===== config.mk =====
export PLATFORM = asap7
export DESIGN_NAME = clause_eval_scheduler
export DESIGN_NICKNAME = d
export VERILOG_FILES = /design/src/rtl/clause_eval_scheduler.sv
export SDC_FILE = /design/constraint.sdc
export NUM_CORES = 1
export LEC_CHECK = 0
export ABC_AREA = 1
export BUFFER_PORTS_ARGS = -buffer_cell BUFx4_ASAP7_75t_R
export CORE_MARGIN = 1.5
export CORE_UTILIZATION = 55
export CORNER = BC
export DETAILED_ROUTE_END_ITERATION = 12
export MAX_ROUTING_LAYER = M5
export PLACE_DENSITY = 0.87
export SLEW_MARGIN = 10
export SYNTH_ARGS = -nofsm -noshare
export SYNTH_HDL_FRONTEND = slang
export SYNTH_SLANG_ARGS = --single-unit

===== constraint.sdc =====
# times in ps, capacitances in fF
create_clock -name clock -period 250 [get_ports clock]
set_input_delay 50 -clock clock [delete_from_list [all_inputs] [get_ports clock]]
set_output_delay 50 -clock clock [all_outputs]
set_load 2 [all_outputs]

===== src/rtl/clause_eval_scheduler.sv =====
// Clause scan scheduler: issues clause-memory reads, collects evaluator results,
// queues unit implications in a small FIFO and reports pass completion or conflict.
module clause_eval_scheduler #(
    parameter int NUM_VARIABLE = 128,
    parameter int NUM_CLAUSE   = 256,
    parameter int FIFO_DEPTH   = 8
) (
    input  logic                            clock,
    input  logic                            reset_n,
    input  logic                            start,
    input  logic [$clog2(NUM_CLAUSE)-1:0]   last_clause,
    output logic                            clause_rd_en,
    output logic [$clog2(NUM_CLAUSE)-1:0]   clause_addr,
    input  logic                            eval_unit,
    input  logic                            eval_new_assignment,
    input  logic [$clog2(NUM_VARIABLE)-1:0] eval_implied_variable,
    input  logic                            eval_conflict,
    output logic                            imp_valid,
    input  logic                            imp_ready,
    output logic [$clog2(NUM_VARIABLE)-1:0] imp_variable,
    output logic                            imp_value,
    output logic                            busy,
    output logic                            done,
    output logic                            conflict,
    output logic [$clog2(NUM_CLAUSE)-1:0]   conflict_clause,
    output logic [$clog2(NUM_CLAUSE):0]     unit_count
);

    localparam int VW = $clog2(NUM_VARIABLE);
    localparam int CW = $clog2(NUM_CLAUSE);
    localparam int AW = $clog2(FIFO_DEPTH);

    localparam logic [AW:0]   CNT_ONE     = (AW+1)'(1);
    localparam logic [AW:0]   RESERVE_LVL = (AW+1)'(FIFO_DEPTH - 1);
    localparam logic [AW:0]   FULL_LVL    = (AW+1)'(FIFO_DEPTH);
    localparam logic [AW-1:0] PTR_ONE     = AW'(1);
    localparam logic [CW-1:0] ADDR_ONE    = CW'(1);
    localparam logic [CW:0]   UCNT_ONE    = (CW+1)'(1);

    typedef enum logic [2:0] {
        S_IDLE  = 3'd0,
        S_SCAN  = 3'd1,
        S_DRAIN = 3'd2,
        S_DONE  = 3'd3,
        S_CONFL = 3'd4
    } state_t;

    state_t          state_q, state_d;
    logic [CW-1:0]   addr_q, addr_d;
    logic [CW-1:0]   last_q, last_d;
    logic            inflight_q, inflight_d;
    logic [CW-1:0]   inflight_addr_q, inflight_addr_d;
    logic [CW-1:0]   conflict_clause_q, conflict_clause_d;
    logic [CW:0]     unit_count_q, unit_count_d;
    logic [AW-1:0]   wr_ptr_q, wr_ptr_d;
    logic [AW-1:0]   rd_ptr_q, rd_ptr_d;
    logic [AW:0]     count_q, count_d;
    logic [VW:0]     fifo_mem [FIFO_DEPTH];

    logic            issue;
    logic            push;
    logic            pop;
    logic            flush;
    logic            stall;
    logic            consuming;
    logic [AW:0]     occ_after_pop;

    always_comb begin
        state_d           = state_q;
        addr_d            = addr_q;
        last_d            = last_q;
        inflight_addr_d   = inflight_addr_q;
        conflict_clause_d = conflict_clause_q;
        unit_count_d      = unit_count_q;
        issue             = 1'b0;
        push              = 1'b0;
        flush             = 1'b0;

        pop           = (count_q != '0) && imp_ready;
        occ_after_pop = pop ? (count_q - CNT_ONE) : count_q;
        // One slot stays free for the result of a read already in flight.
        stall         = (occ_after_pop >= RESERVE_LVL);
        consuming     = inflight_q && ((state_q == S_SCAN) || (state_q == S_DRAIN));

        unique case (state_q)
            S_IDLE: begin
                if (start) begin
                    state_d           = S_SCAN;
                    addr_d            = '0;
                    last_d            = last_clause;
                    unit_count_d      = '0;
                    conflict_clause_d = '0;
                end
            end
            S_SCAN: begin
                issue = !stall;
                if (issue) begin
                    addr_d          = addr_q + ADDR_ONE;
                    inflight_addr_d = addr_q;
                    if (addr_q == last_q) begin
                        state_d = S_DRAIN;
                    end
                end
            end
            S_DRAIN: begin
                state_d = S_DONE;
            end
            S_DONE: begin
                state_d = S_IDLE;
            end
            S_CONFL: begin
                state_d = S_IDLE;
                flush   = 1'b1;
            end
            default: begin
                state_d = S_IDLE;
            end
        endcase

        // A conflicting result overrides both the enqueue and any scan progress.
        if (consuming) begin
            if (eval_conflict) begin
                state_d           = S_CONFL;
                conflict_clause_d = inflight_addr_q;
            end else if (eval_unit) begin
                push         = 1'b1;
                unit_count_d = unit_count_q + UCNT_ONE;
            end
        end

        inflight_d = issue;

        wr_ptr_d = wr_ptr_q;
        rd_ptr_d = rd_ptr_q;
        count_d  = count_q;
        if (flush) begin
            wr_ptr_d = '0;
            rd_ptr_d = '0;
            count_d  = '0;
        end else begin
            if (push) begin
                wr_ptr_d = wr_ptr_q + PTR_ONE;
            end
            if (pop) begin
                rd_ptr_d = rd_ptr_q + PTR_ONE;
            end
            unique case ({push, pop})
                2'b10:   count_d = count_q + CNT_ONE;
                2'b01:   count_d = count_q - CNT_ONE;
                default: count_d = count_q;
            endcase
        end
    end

    always_ff @(posedge clock or negedge reset_n) begin
        if (!reset_n) begin
            state_q           <= S_IDLE;
            addr_q            <= '0;
            last_q            <= '0;
            inflight_q        <= 1'b0;
            inflight_addr_q   <= '0;
            conflict_clause_q <= '0;
            unit_count_q      <= '0;
            wr_ptr_q          <= '0;
            rd_ptr_q          <= '0;
            count_q           <= '0;
        end else begin
            state_q           <= state_d;
            addr_q            <= addr_d;
            last_q            <= last_d;
            inflight_q        <= inflight_d;
            inflight_addr_q   <= inflight_addr_d;
            conflict_clause_q <= conflict_clause_d;
            unit_count_q      <= unit_count_d;
            wr_ptr_q          <= wr_ptr_d;
            rd_ptr_q          <= rd_ptr_d;
            count_q           <= count_d;
        end
    end

    always_ff @(posedge clock) begin
        if (push) begin
            fifo_mem[wr_ptr_q] <= {eval_implied_variable, eval_new_assignment};
        end
    end

    assign clause_rd_en               = issue;
    assign clause_addr                = addr_q;
    assign imp_valid                  = (count_q != '0);
    assign {imp_variable, imp_value}  = fifo_mem[rd_ptr_q];
    assign busy                       = (state_q != S_IDLE);
    assign done                       = (state_q == S_DONE);
    assign conflict                   = (state_q == S_CONFL);
    assign conflict_clause            = conflict_clause_q;
    assign unit_count                 = unit_count_q;

    a_no_push_when_full: assert property (
        @(posedge clock) disable iff (!reset_n) !(push && (count_q == FULL_LVL))
    );

endmodule


# After elaboration in Yosys (flattened, before gate mapping)
# Memory sizes are Yosys's and may differ from the RTL's.
# Cells that the tools add are included.
[totals] regBits=55 mem_bits_rw=64 in_bits=22 output_inout_bits=38 wordCells=74 memories=1
[memory_table] name="fifo_mem" depth=8 word_bits=8 rd=1 rd_clocked_by_memory_dff=0 write_ports=1 line_no="58" text="logic [VW:0] fifo_mem [FIFO_DEPTH];"
[op_classes] addsub=6 magnitude_cmp=1 eq_ne=9 mux=32 n_bitwise=1 n_reduce_logical=14
[ops] operator="$mux W8" count=6
[ops] operator="$mux W9" count=5
[ops] operator="$mux W3" count=9
[ops] operator="$pmux W8 S2" count=1
[ops] operator="$add A9 B1 Y9 const B" count=1
[ops] operator="$pmux W3 S3" count=1
[ops] operator="$add A8 B1 Y8 const B" count=1
[ops] operator="$eq A8 B8 Y1" count=1
[ops] operator="$mux W4" count=2
[ops] operator="$pmux W4 S2" count=1
[ops] operator="$mux W1" count=7
[ops] operator="$add A3 B1 Y3 const B" count=2
[ops] operator="$eq A3 B2 Y1 const B" count=2
[ops] operator="$reduce_bool A2 Y1" count=3
[ops] operator="$reduce_bool A3 Y1" count=2
[ops] operator="$add A4 B1 Y4 const B" count=1
[ops] operator="$ge A4 B3 Y1 const B" count=1
[ops] operator="$ne A2 B2 Y1 const B" count=2
[ops] operator="$reduce_and A2 Y1" count=2
[ops] operator="$reduce_bool A4 Y1" count=1
[ops] operator="$sub A4 B1 Y4 const B" count=1
[ops] operator="$eq A3 B1 Y1 const B" count=1
[ops] operator="$eq A3 B3 Y1 const B" count=1
[ops] operator="$logic_not A3 Y1" count=1
[ops] operator="other kinds (7)" count=8

# Longest topological paths before layout
# Gate-level depths: netlist (run 1).
[depth] depth_word=8 depth_mapped=9 ltp_nobuf=9

# Worst setup path before layout (run 1)
# OpenSTA, ideal clock, no wires.
[synth_timing] path_kind="register -> register" startpoint="register state_q[0]" endpoint="memory fifo_mem[0][6] (netlist bit)" setup_ps=15.3 t_arrival_ps=211.3 required_time_ps=234.7 path_slack_ps=23.4 stages_incl_launch_ff=10 n_path_buf=1 synth_period_minus_slack_ps=226.6 cell_sequence="DFFASRHQNx1 INVx3 NAND3x2 AOI21x1 NAND2x2 NOR2x2 NAND2x2 BUFx12f NOR2x2 AOI21x1"
[synth_between] elab_chain_len=6 word_cells_on_any_way=7 cone_classes="2 x eq/ne; 3 x mux; 2 x reduce/logical"
[synth_lines] element="start: declaration" line_no="48" text="state_t state_q, state_d;"
[synth_lines] element="start signal: assignment" line_no="168" text="state_q <= state_d;"
[synth_lines] element="$eq A3 B1 Y1 / $eq A3 B2 Y1 (equally long branches)" line_no="83" text="consuming = inflight_q && ((state_q == S_SCAN) || (state_q == S_DRAIN));"
[synth_lines] element="$logic_or A1 B1 Y1 *" line_no="83"
[synth_lines] element="$logic_and A1 B1 Y1 *" line_no="83"
[synth_lines] element="$mux W1 *" line_no="121" text="if (consuming) begin"
[synth_lines] element="$mux W1 *" line_no="182" text="if (push) begin"
[synth_lines] element="$mux W1 (implied by the code) *" line_no="183" text="fifo_mem[wr_ptr_q] <= {eval_implied_variable, eval_new_assignment};"
[synth_lines] element="end: declaration" line_no="58"
# Every way passes the cells marked *; elsewhere a longest branch is shown, timed or not.

# Worst setup path in the final report (run 1)
[layout_timing] startpoint="register rd_ptr_q[0]" endpoint="output port imp_variable[4]"
[layout_between] elab_chain_len=1
[layout_lines] element="start: declaration" line_no="56" text="logic [AW-1:0] rd_ptr_q, rd_ptr_d;"
[layout_lines] element="start signal: assignment" line_no="176" text="rd_ptr_q <= rd_ptr_d;"
[layout_lines] element="$mem_v2 Z8 W8"
[layout_lines] element="end: declaration" line_no="20" text="output logic [$clog2(NUM_VARIABLE)-1:0] imp_variable,"
# Every way passes these cells.

==> impl_metrics.json, run 1 <==
{
  "status": "finished, violations left",
  "violations": "hold timing, setup timing",
  "drc_errors": 0,
  "setup_viol": 8,
  "synth.distinct_cells": 30,
  "leakage_nw": 59.9,
  "hold_path.class": "input pin to asynchronous set/reset pin",
  "fmax_ghz": 3.77,
  "overflow": 0,
  "final_common_cell": "INVx1",
  "holdWs_ps": -0.417,
  "totalPowerFinal_mw": 3.41,
  "path_clk_slew_ps": 11,
  "layout-drive-gt1-share_pct": 22.8,
  "placed_cell_area_um2": 99.0,
  "synth.cell_area_um2": 89.5,
  "first_pass_iters": 4,
  "yosys_warnings": 1,
  "routedWlPerCell_um": 1.90,
  "yosys.area_share.simple_pct": 18.1,
  "wirelength_um": 1710,
  "finalCritPeriodShare_pct": 106,
  "synth_top_area_share_pct": 23.3,
  "dieArea_um2": 248,
  "yosys.area.top_type": "DFFASRHQNx1",
  "die_h_um": 15.8,
  "grt_pass1_wl_um": 2820,
  "grtUsageTotal_pct": 11.4,
  "final_area_um2": 107,
  "pre_cts_ws_ps": 10.4,
  "slew_viol_final": 0,
  "place_congestion": 0.611,
  "worstSetupEndpointType": "output pin",
  "vias": 6058,
  "core_um2": 158,
  "timing.final.crit_period_ps": 265,
  "synth-main-ff-cell": "DFFHQNx1",
  "num_antenna_cells": 0,
  "pwr-share-comb_pct": 45.2,
  "fin_skew_ps": 4.59,
  "clock_latency_ps": 62,
  "synth_xor_xnor_area_share_pct": 2.15,
  "synth_fa_ha_area_share_pct": 0,
  "grt_pass1_vias": 5938,
  "p_per_area_nw_per_um2": 31800,
  "row_count": 46,
  "crit_fanout": 8,
  "root_buffer": "BUFx4",
  "finalWorstSetupSlack_ps": -14.9,
  "grt_max_degree": 56,
  "relSlewSlack_pct": 62.1,
  "ios": 60,
  "power_switching_mw": 1.26,
  "pwr-share-seq_pct": 30.2,
  "htreeDepth": 4,
  "die_width_um": 15.8,
  "clockBufferDepth": 2,
  "fin_tns_setup_ps": -105,
  "max_slew.worst_pin.slew_ps": 121,
  "cts.sinks": 119,
  "arrival_ps": 215,
  "finalHoldViolCount": 6,
  "cts_made_buffers": 17,
  "r2r-start": "state_q[1]",
  "area_growth_pct": 19.7,
  "critical_path_class": "flip-flop to output pin",
  "cts-hold-fix-buffers": 0,
  "ir_worst_vdd_mv": 9.57,
  "rsz0062_at_grt": "yes",
  "postSynthRegisterBits": 119,
  "hpwl_um": 1250,
  "p_int_mw": 2.15,
  "synth_compound_area_share_pct": 27.3,
  "ys_seq_area_share_pct": 44.2,
  "nNetsFinal": 817,
  "r2r_slack_ps": 11,
  "power.switching_fraction_pct": 37.0,
  "cts_tree": "done",
  "avgSynthCellArea_um2": 0.136,
  "port_buffers": 59,
  "final_cell_mix": "101 x INVx1, 78 x OAI21x1, 75 x AO21x1",
  "synth_comb_area_leader": "compound AO/OA/AOI/OAI gates",
  "drtIter0Drc": 157,
  "crit_required_ps": 200,
  "maxCapViolCount": 0,
  "start_util_pct": 56.8,
  "crit_start": "rd_ptr_q[0]",
  "netlist_instances": 659,
  "ant_nets": 0,
  "synth_area_leaders": "DFFASRHQNx1 23%, DFFHQNx1 21%, OAI21x1 10%",
  "clockPowerShare_pct": 24.6,
  "vias_per_cell": 6.73,
  "async_flop_share_pct": 46.2,
  "fillers": 690,
  "cp-start-kind": "flip-flop"
}
==> final cells by class <==
| cell class | instances | area (um2) | area share [%] |
|---|---|---|---|
| Clock buffer | 26 | 4.77 | 4.45 |
| Clock inverter | 6 | 0.467 | 0.436 |
| Inverter | 106 | 4.74 | 4.43 |
| Multi-Input combinational cell | 405 | 43.1 | 40.3 |
| Sequential cell | 119 | 39.5 | 36.9 |
| Tap cell | 92 | 2.68 | 2.51 |
| Tie cell | 55 | 2.41 | 2.25 |
| Timing Repair Buffer | 91 | 9.39 | 8.77 |
==> metal layers <==
metal	share of wire (%)	wire length (um)	track usage (%)
M7	0	0	-
M6	0	0	-
M5	2.9	49	2.53
M4	9.5	162	2.67
M3	54	920	19.0
M2	34	576	18.0
==> what timing repair did <==
item,4_1_cts,5_1_grt
setup buffers,12,7
endpoints found under the setup margin,11,17
pin swaps,15,17
resized for setup,25,4
gates cloned,2,0
==> state kept, by name (all words and copies together) (netlist names) <==
signal	flops
inflight_q	1
clause_addr	8
state_q	3
count_q	4
rd_ptr_q	3
fifo_mem	64
unit_count	9
conflict_clause	8
wr_ptr_q	3
inflight_addr_q	8
last_q	8
==> metrics by stage <==
step                      hold WS (ps)  std cells  utilization [%]
after detailed placement          35.6        847             62.8
final                           -0.417        900             67.9
after CTS                         5.37        893             67.4
after floorplan                   33.1        713                -
after global routing              2.34        900             67.9
after global placement            36.0        847             62.8
==> final timing paths <==
kind | end | cells after the start
worst min-delay path | last_q[1] | 1
worst min register to register | fifo_mem[0][7] | 1
worst max register to register | fifo_mem[1][6] | 9
max in group asynchronous | unit_count[5] | 1
worst max-delay path | imp_variable[4] | 5
min in group clock | last_q[3] | 2
==> worst max-delay path: stages (launching register included) <==
cell and delay (ps):
DFFASRHQNx1 53, INVx2 21, NOR2x2 18, AO221x1 26
OA22x2 21, BUFx6f 13
==> power groups by stage <==
stage          sequential, mW  combinational (mW)  clock (mW)
2_1_floorplan            1.03                1.13           0
3_3_place_gp             1.06                1.35           0
3_5_place_dp             1.07                1.37           0
4_1_cts                  1.03                1.51       0.841
5_1_grt                  1.04                1.60       0.865
6_report                 1.03                1.54       0.838
==> cell families (layout without fill, tap and decap cells) <==
group / count (synthesis) / count (layout)
and+or+nand+nor: 168 / 170
buffers and inverters: 136 / 229
AOI/OAI and AO/OA: 223 / 223
DFF: 119 / 119
other: 1 / 55
xor gates and xnor gates: 12 / 12
==> cells in the mapped netlist (2+ instances only) <==
library cell  count
AND2x2            9
AND3x1           18
AO21x1           75
AO221x1          16
AOI21x1          39
BUFx2            22
BUFx3             4
BUFx6f            3
DFFASRHQNx1      55
DFFHQNx1         64
INVx1           103
INVx2             2
NAND2x1          67
NAND2x2          10
NAND3x1           5
NOR2x1           49
NOR2x2            5
OA21x2            6
OA22x2            8
OAI21x1          78
OR4x1             2
XNOR2x2           6
XOR2x2            6
Power figures use the tool's default switching activity.
==> run 2, diff against run 1 <==
--- a/config.mk
+++ b/config.mk
@@ -10,6 +10,7 @@
 export CORE_MARGIN = 1.5
 export CORE_UTILIZATION = 55
 export CORNER = BC
+export CTS_BUF_LIST = BUFx4_ASAP7_75t_R
 export DETAILED_ROUTE_END_ITERATION = 12
 export MAX_ROUTING_LAYER = M5
 export PLACE_DENSITY = 0.87
==> run 2 against run 1 <==
  * The flow finishes with violations (setup timing)
  * Wire length fell by 0.70%
  * Critical path type unchanged
  * Largest cell class unchanged
  * Global-route usage fell by 0.16 points
  * Clock power fell by 41%
==> impl_metrics.json, run 2 (synthesis gave the netlist of run 1 again) <==
{
  "core_um2": 158,
  "hpwl_um": 1250,
  "port_buffers": 59,
  "hold_path.class": "input pin to asynchronous set/reset pin",
  "crit_path_max_incr_delay_ps": 53,
  "final_common_cell": "INVx1",
  "cts_made_buffers": 17,
  "critical_path_class": "flip-flop to output pin",
  "setup_viol": 8,
  "clockBufferDepth": 2,
  "root_buffer": "BUFx4",
  "ir_worst_vdd_mv": 7.67,
  "cts_tree": "done",
  "critPathSlowestCell": "DFFASRHQNx1",
  "wirelength_um": 1700,
  "drc_errors": 0,
  "drtIter0Drc": 125,
  "maxCapViolCount": 0,
  "cp-start-kind": "flip-flop",
  "grt_max_degree": 56,
  "path_cells": "INVx2 -> NOR2x2 -> AO221x1 -> OA22x2 -> BUFx6f",
  "cts.sinks": 119,
  "ant_nets": 0,
  "rsz0062_at_grt": "yes",
  "totalPowerFinal_mw": 3.05,
  "grt_pass1_vias": 5827,
  "crit_required_ps": 200,
  "finalCritPeriodShare_pct": 103,
  "place_congestion": 0.611,
  "finalWorstSetupSlack_ps": -8.01,
  "fmax_ghz": 3.88,
  "nNetsFinal": 815,
  "cp_top_family": "flip-flops",
  "grt_pass1_wl_um": 2780,
  "area_growth_pct": 16.8,
  "finalHoldViolCount": 0,
  "dieArea_um2": 248,
  "crit_fanout": 8,
  "relSlewSlack_pct": 65.3,
  "p_per_area_nw_per_um2": 29200,
  "largest_reg_flops": 64,
  "grtUsageTotal_pct": 11.2,
  "slew_viol_final": 0,
  "fin_skew_ps": 4.12,
  "status": "finished, violations left",
  "final_cell_mix": "102 x INVx1, 78 x OAI21x1, 75 x AO21x1",
  "cts-hold-fix-buffers": 0,
  "num_antenna_cells": 0,
  "max_slew.worst_pin.slew_ps": 111,
  "die_h_um": 15.8,
  "start_util_pct": 56.8,
  "routedWlPerCell_um": 1.89,
  "overflow": 0,
  "layout-drive-gt1-share_pct": 22.5,
  "arrival_ps": 208,
  "vias_per_cell": 6.77,
  "vias": 6076,
  "cp_num_buf_inv": 2,
  "dpl.cell_count": 847,
  "first_pass_iters": 4,
  "clock_latency_ps": 55,
  "die_width_um": 15.8,
  "htreeDepth": 4,
  "row_count": 46,
  "path_clk_slew_ps": 16,
  "largest-register": "fifo_mem",
  "leakage_nw": 57.1,
  "ios": 60,
  "final_cells": 898,
  "worstSetupEndpointType": "output pin",
  "timing.final.crit_period_ps": 258,
  "violations": "setup timing"
}
==> run 2: changes by cell type in the layout (fill, tap and decap cells not counted), sizes merged <==
cell	before	now
BUF	117	110
INV	112	117
==> run 2: final timing paths <==
| path | from | to | slack, ps | depth (start not counted) |
|---|---|---|---|---|
| worst max register to register | state_q[1] | fifo_mem[2][2] | 12 | 9 |
| worst max-delay path | rd_ptr_q[0] | imp_variable[4] | -8 | 5 |
| min in group clock | last_clause[3] | last_q[3] | 11 | 2 |
| worst min register to register | fifo_mem[0][7] | fifo_mem[0][7] | 36 | 1 |
| worst min-delay path | reset_n | clause_addr[0] | 10 | 1 |
| max in group asynchronous | reset_n | rd_ptr_q[2] | 209 | 1 |
==> run 2: metal layers <==
| layer | GRT usage, % | up-vias | wire length [um] |
|---|---|---|---|
| M1 | - | 2360 | - |
| M4 | 2.89 | 54 | 162 |
| M6 | - | 0 | 0 |
| M2 | 18.1 | 3300 | 577 |
| M7 | - | - | 0 |
| M5 | 2.24 | 0 | 46 |
| M3 | 18.5 | 362 | 910 |
==> run 2: area by class of cell <==
| type | instances | area [um2] |
|---|---|---|
| tie | 55 | 2.41 |
| inverter | 106 | 4.72 |
| tap | 92 | 2.68 |
| multi-input combinational | 405 | 43.0 |
| clock inverter | 11 | 0.773 |
| sequential | 119 | 39.5 |
| timing repair buffer | 89 | 9.27 |
| clock buffer | 21 | 2.14 |
| fill | 735 | 53.1 |
==> run 2: timing repair <==
item	in CTS	in global routing
setup endpoints to repair	11	11
cloned	2	0
pin swaps	12	18
setup buffers	9	8
resized for setup	23	4
==> run 2: metrics by stage <==
stage | setup slack, ps | hold WS, ps | TNS (ps) | area, um2 | utilization [%]
finish | -8.01 | 10.5 | -51.6 | 105 | 66.3
global route | -17.9 | 7.47 | -124 | 105 | 66.3
CTS | -8.81 | 9.46 | -54.1 | 104 | 65.8
detailed placement | 10.4 | 35.6 | 0 | 99.0 | 62.8
global placement | 17.6 | 36.0 | 0 | 99.0 | 62.8
floorplan | 23.4 | 33.1 | 0 | 91.8 | -
==> run 2: report_power, final <==
part	internal (mW)	switching [mW]
registers	0.900	0.124
logic	0.707	0.826
clock network	0.218	0.277
==> run 3, diff against run 2 <==
--- a/config.mk
+++ b/config.mk
@@ -14,6 +14,7 @@
 export DETAILED_ROUTE_END_ITERATION = 12
 export MAX_ROUTING_LAYER = M5
 export PLACE_DENSITY = 0.87
+export REMOVE_ABC_BUFFERS = 1
 export SLEW_MARGIN = 10
 export SYNTH_ARGS = -nofsm -noshare
 export SYNTH_HDL_FRONTEND = slang
==> constraint.sdc (replaced) <==
# times in ps, capacitances in fF
create_clock -name clock -period 333 [get_ports clock]
set_input_delay 66.6 -clock clock [delete_from_list [all_inputs] [get_ports clock]]
set_output_delay 66.6 -clock clock [all_outputs]
set_load 2 [all_outputs]
==> run 3 against run 2 <==
  * The run now ends clean
  * Sequential power down 22%
  * Final cell count down 3.0%
  * Count of clock-buffer cells in the layout fell by 4
  * Clock power down 23%
  * Combinational power down 34%
  * Sequential cell count unchanged
  * Worst setup slack improved by 33 ps
  * Highest routed layer unchanged
  * Largest cell class unchanged
==> impl_metrics.json, run 3 (synthesis gave the netlist of run 1 again) <==
{
  "wirelength_um": 1680,
  "place_congestion": 0.613,
  "largest-register": "fifo_mem",
  "cts_tree": "done",
  "final_common_cell": "INVx1",
  "layout-drive-gt1-share_pct": 19.1,
  "setup_viol": 0,
  "maxCapViolCount": 0,
  "port_buffers": 59,
  "drtIter0Drc": 161,
  "cp-start-kind": "flip-flop",
  "cts_made_buffers": 17,
  "max_slew.worst_pin.slew_ps": 129,
  "ant_nets": 0,
  "crit_fanout": 16,
  "die_width_um": 15.8,
  "finalCritPeriodShare_pct": 92.6,
  "vias": 5938,
  "final_cell_mix": "104 x INVx1, 78 x OAI21x1, 76 x BUFx4",
  "grt_pass1_wl_um": 2750,
  "timing.final.crit_period_ps": 308,
  "power.switching_fraction_pct": 41.5,
  "finalHoldViolCount": 0,
  "worstSetupEndpointType": "output pin",
  "dpl.cell_count": 839,
  "drc_errors": 0,
  "num_antenna_cells": 0,
  "p_per_area_nw_per_um2": 21500,
  "pwr-share-comb_pct": 46.2,
  "dieArea_um2": 248,
  "die_h_um": 15.8,
  "largest_reg_flops": 64,
  "fin_skew_ps": 3.42,
  "fin_tns_setup_ps": 0,
  "clock_latency_ps": 54,
  "fmax_ghz": 3.24,
  "final_area_um2": 102,
  "status": "finished clean",
  "arrival_ps": 242,
  "utilization_pct": 64.4,
  "vias_per_cell": 6.82,
  "leakage_nw": 53.5,
  "area_growth_pct": 13.5,
  "htreeDepth": 4,
  "cts.sinks": 119,
  "finalWorstSetupSlack_ps": 24.6,
  "holdWs_ps": 24.6,
  "pre_cts_ws_ps": 65.4,
  "p_int_mw": 1.27,
  "critical_path_class": "flip-flop to output pin",
  "path_clk_slew_ps": 17,
  "row_count": 46,
  "cts_setup_buffers": 0,
  "relSlewSlack_pct": 59.8,
  "cts-hold-fix-buffers": 0,
  "core_um2": 158,
  "fillers": 777,
  "pwr-share-seq_pct": 36.3,
  "cts_resized": 0,
  "final_cells": 871,
  "start_util_pct": 56.8,
  "grt_pass1_vias": 5749,
  "hpwl_um": 1250,
  "grtUsageTotal_pct": 11.2,
  "ios": 60,
  "clockPowerShare_pct": 17.5,
  "rsz0062_at_grt": "no",
  "clockBufferDepth": 2,
  "root_buffer": "BUFx4",
  "hold_path.class": "input pin to asynchronous set/reset pin",
  "power_switching_mw": 0.905,
  "slew_viol_final": 0,
  "totalPowerFinal_mw": 2.18,
  "nNetsFinal": 788,
  "grt_max_degree": 56,
  "first_pass_iters": 4,
  "crit_required_ps": 266,
  "routedWlPerCell_um": 1.92,
  "overflow": 0,
  "ir_worst_vdd_mv": 5.95,
  "placed_cell_area_um2": 98.3
}
-- run 3: changes by cell type in the layout (fill, tap and decap cells not counted), moves of 2 or more --
| cell | previous run | this run |
|---|---|---|
| INVx5 | 1 | 4 |
| INVx2 | 7 | 3 |
| BUFx3 | 26 | 5 |
| BUFx6f | 13 | 0 |
| BUFx4 | 71 | 76 |
| NOR2x2 | 9 | 5 |
| NOR2x1 | 47 | 49 |
| INVx4 | 1 | 3 |
| INVx1 | 102 | 104 |
-- run 3: layout make-up --
class | count | area (um2) | share of cell area (%)
Multi-Input combinational cell | 403 | 42.6 | 41.9
Sequential cell | 119 | 39.5 | 38.9
Inverter | 106 | 4.69 | 4.62
Timing Repair Buffer | 64 | 6.46 | 6.36
Clock buffer | 17 | 1.74 | 1.71
Tap cell | 92 | 2.68 | 2.64
Tie cell | 55 | 2.41 | 2.37
Clock inverter | 15 | 1.46 | 1.44
-- run 3: path summary, 6_finish.rpt --
check | start | end | slack, ps | cells after the start
worst max-delay path | rd_ptr_q[0] | imp_variable[5] | 25 | 5
max in group asynchronous | reset_n | unit_count[0] | 273 | 1
worst max register to register | state_q[0] | fifo_mem[0][0] | 59 | 7
worst min register to register | fifo_mem[0][7] | fifo_mem[0][7] | 36 | 1
worst min-delay path | reset_n | count_q[3] | 25 | 1
min in group clock | eval_implied_variable[6] | fifo_mem[0][7] | 28 | 3
-- run 3: metal layers --
layer	global-route usage, %	wire length (um)	vias up
M7	-	0	-
M6	-	0	0
M5	2.53	54	0
M4	2.81	156	46
M3	18.4	906	357
M2	18.0	559	3231
M1	-	-	2304
-- run 3: critical path: stages (launching register included) --
cell         delay [ps]
DFFASRHQNx1          57
INVx1                17
NOR2x1               35
AO221x1              36
OA22x2               19
BUFx4                19
-- run 3: power by group through the flow --
stage | clock network, mW | registers (mW) | logic [mW]
final | 0.382 | 0.791 | 1.01
after global routing | 0.400 | 0.799 | 1.05
after CTS | 0.381 | 0.792 | 1.01
after detailed placement | 0 | 0.808 | 1.01
after global placement | 0 | 0.805 | 0.992
after floorplan | 0 | 0.801 | 0.786
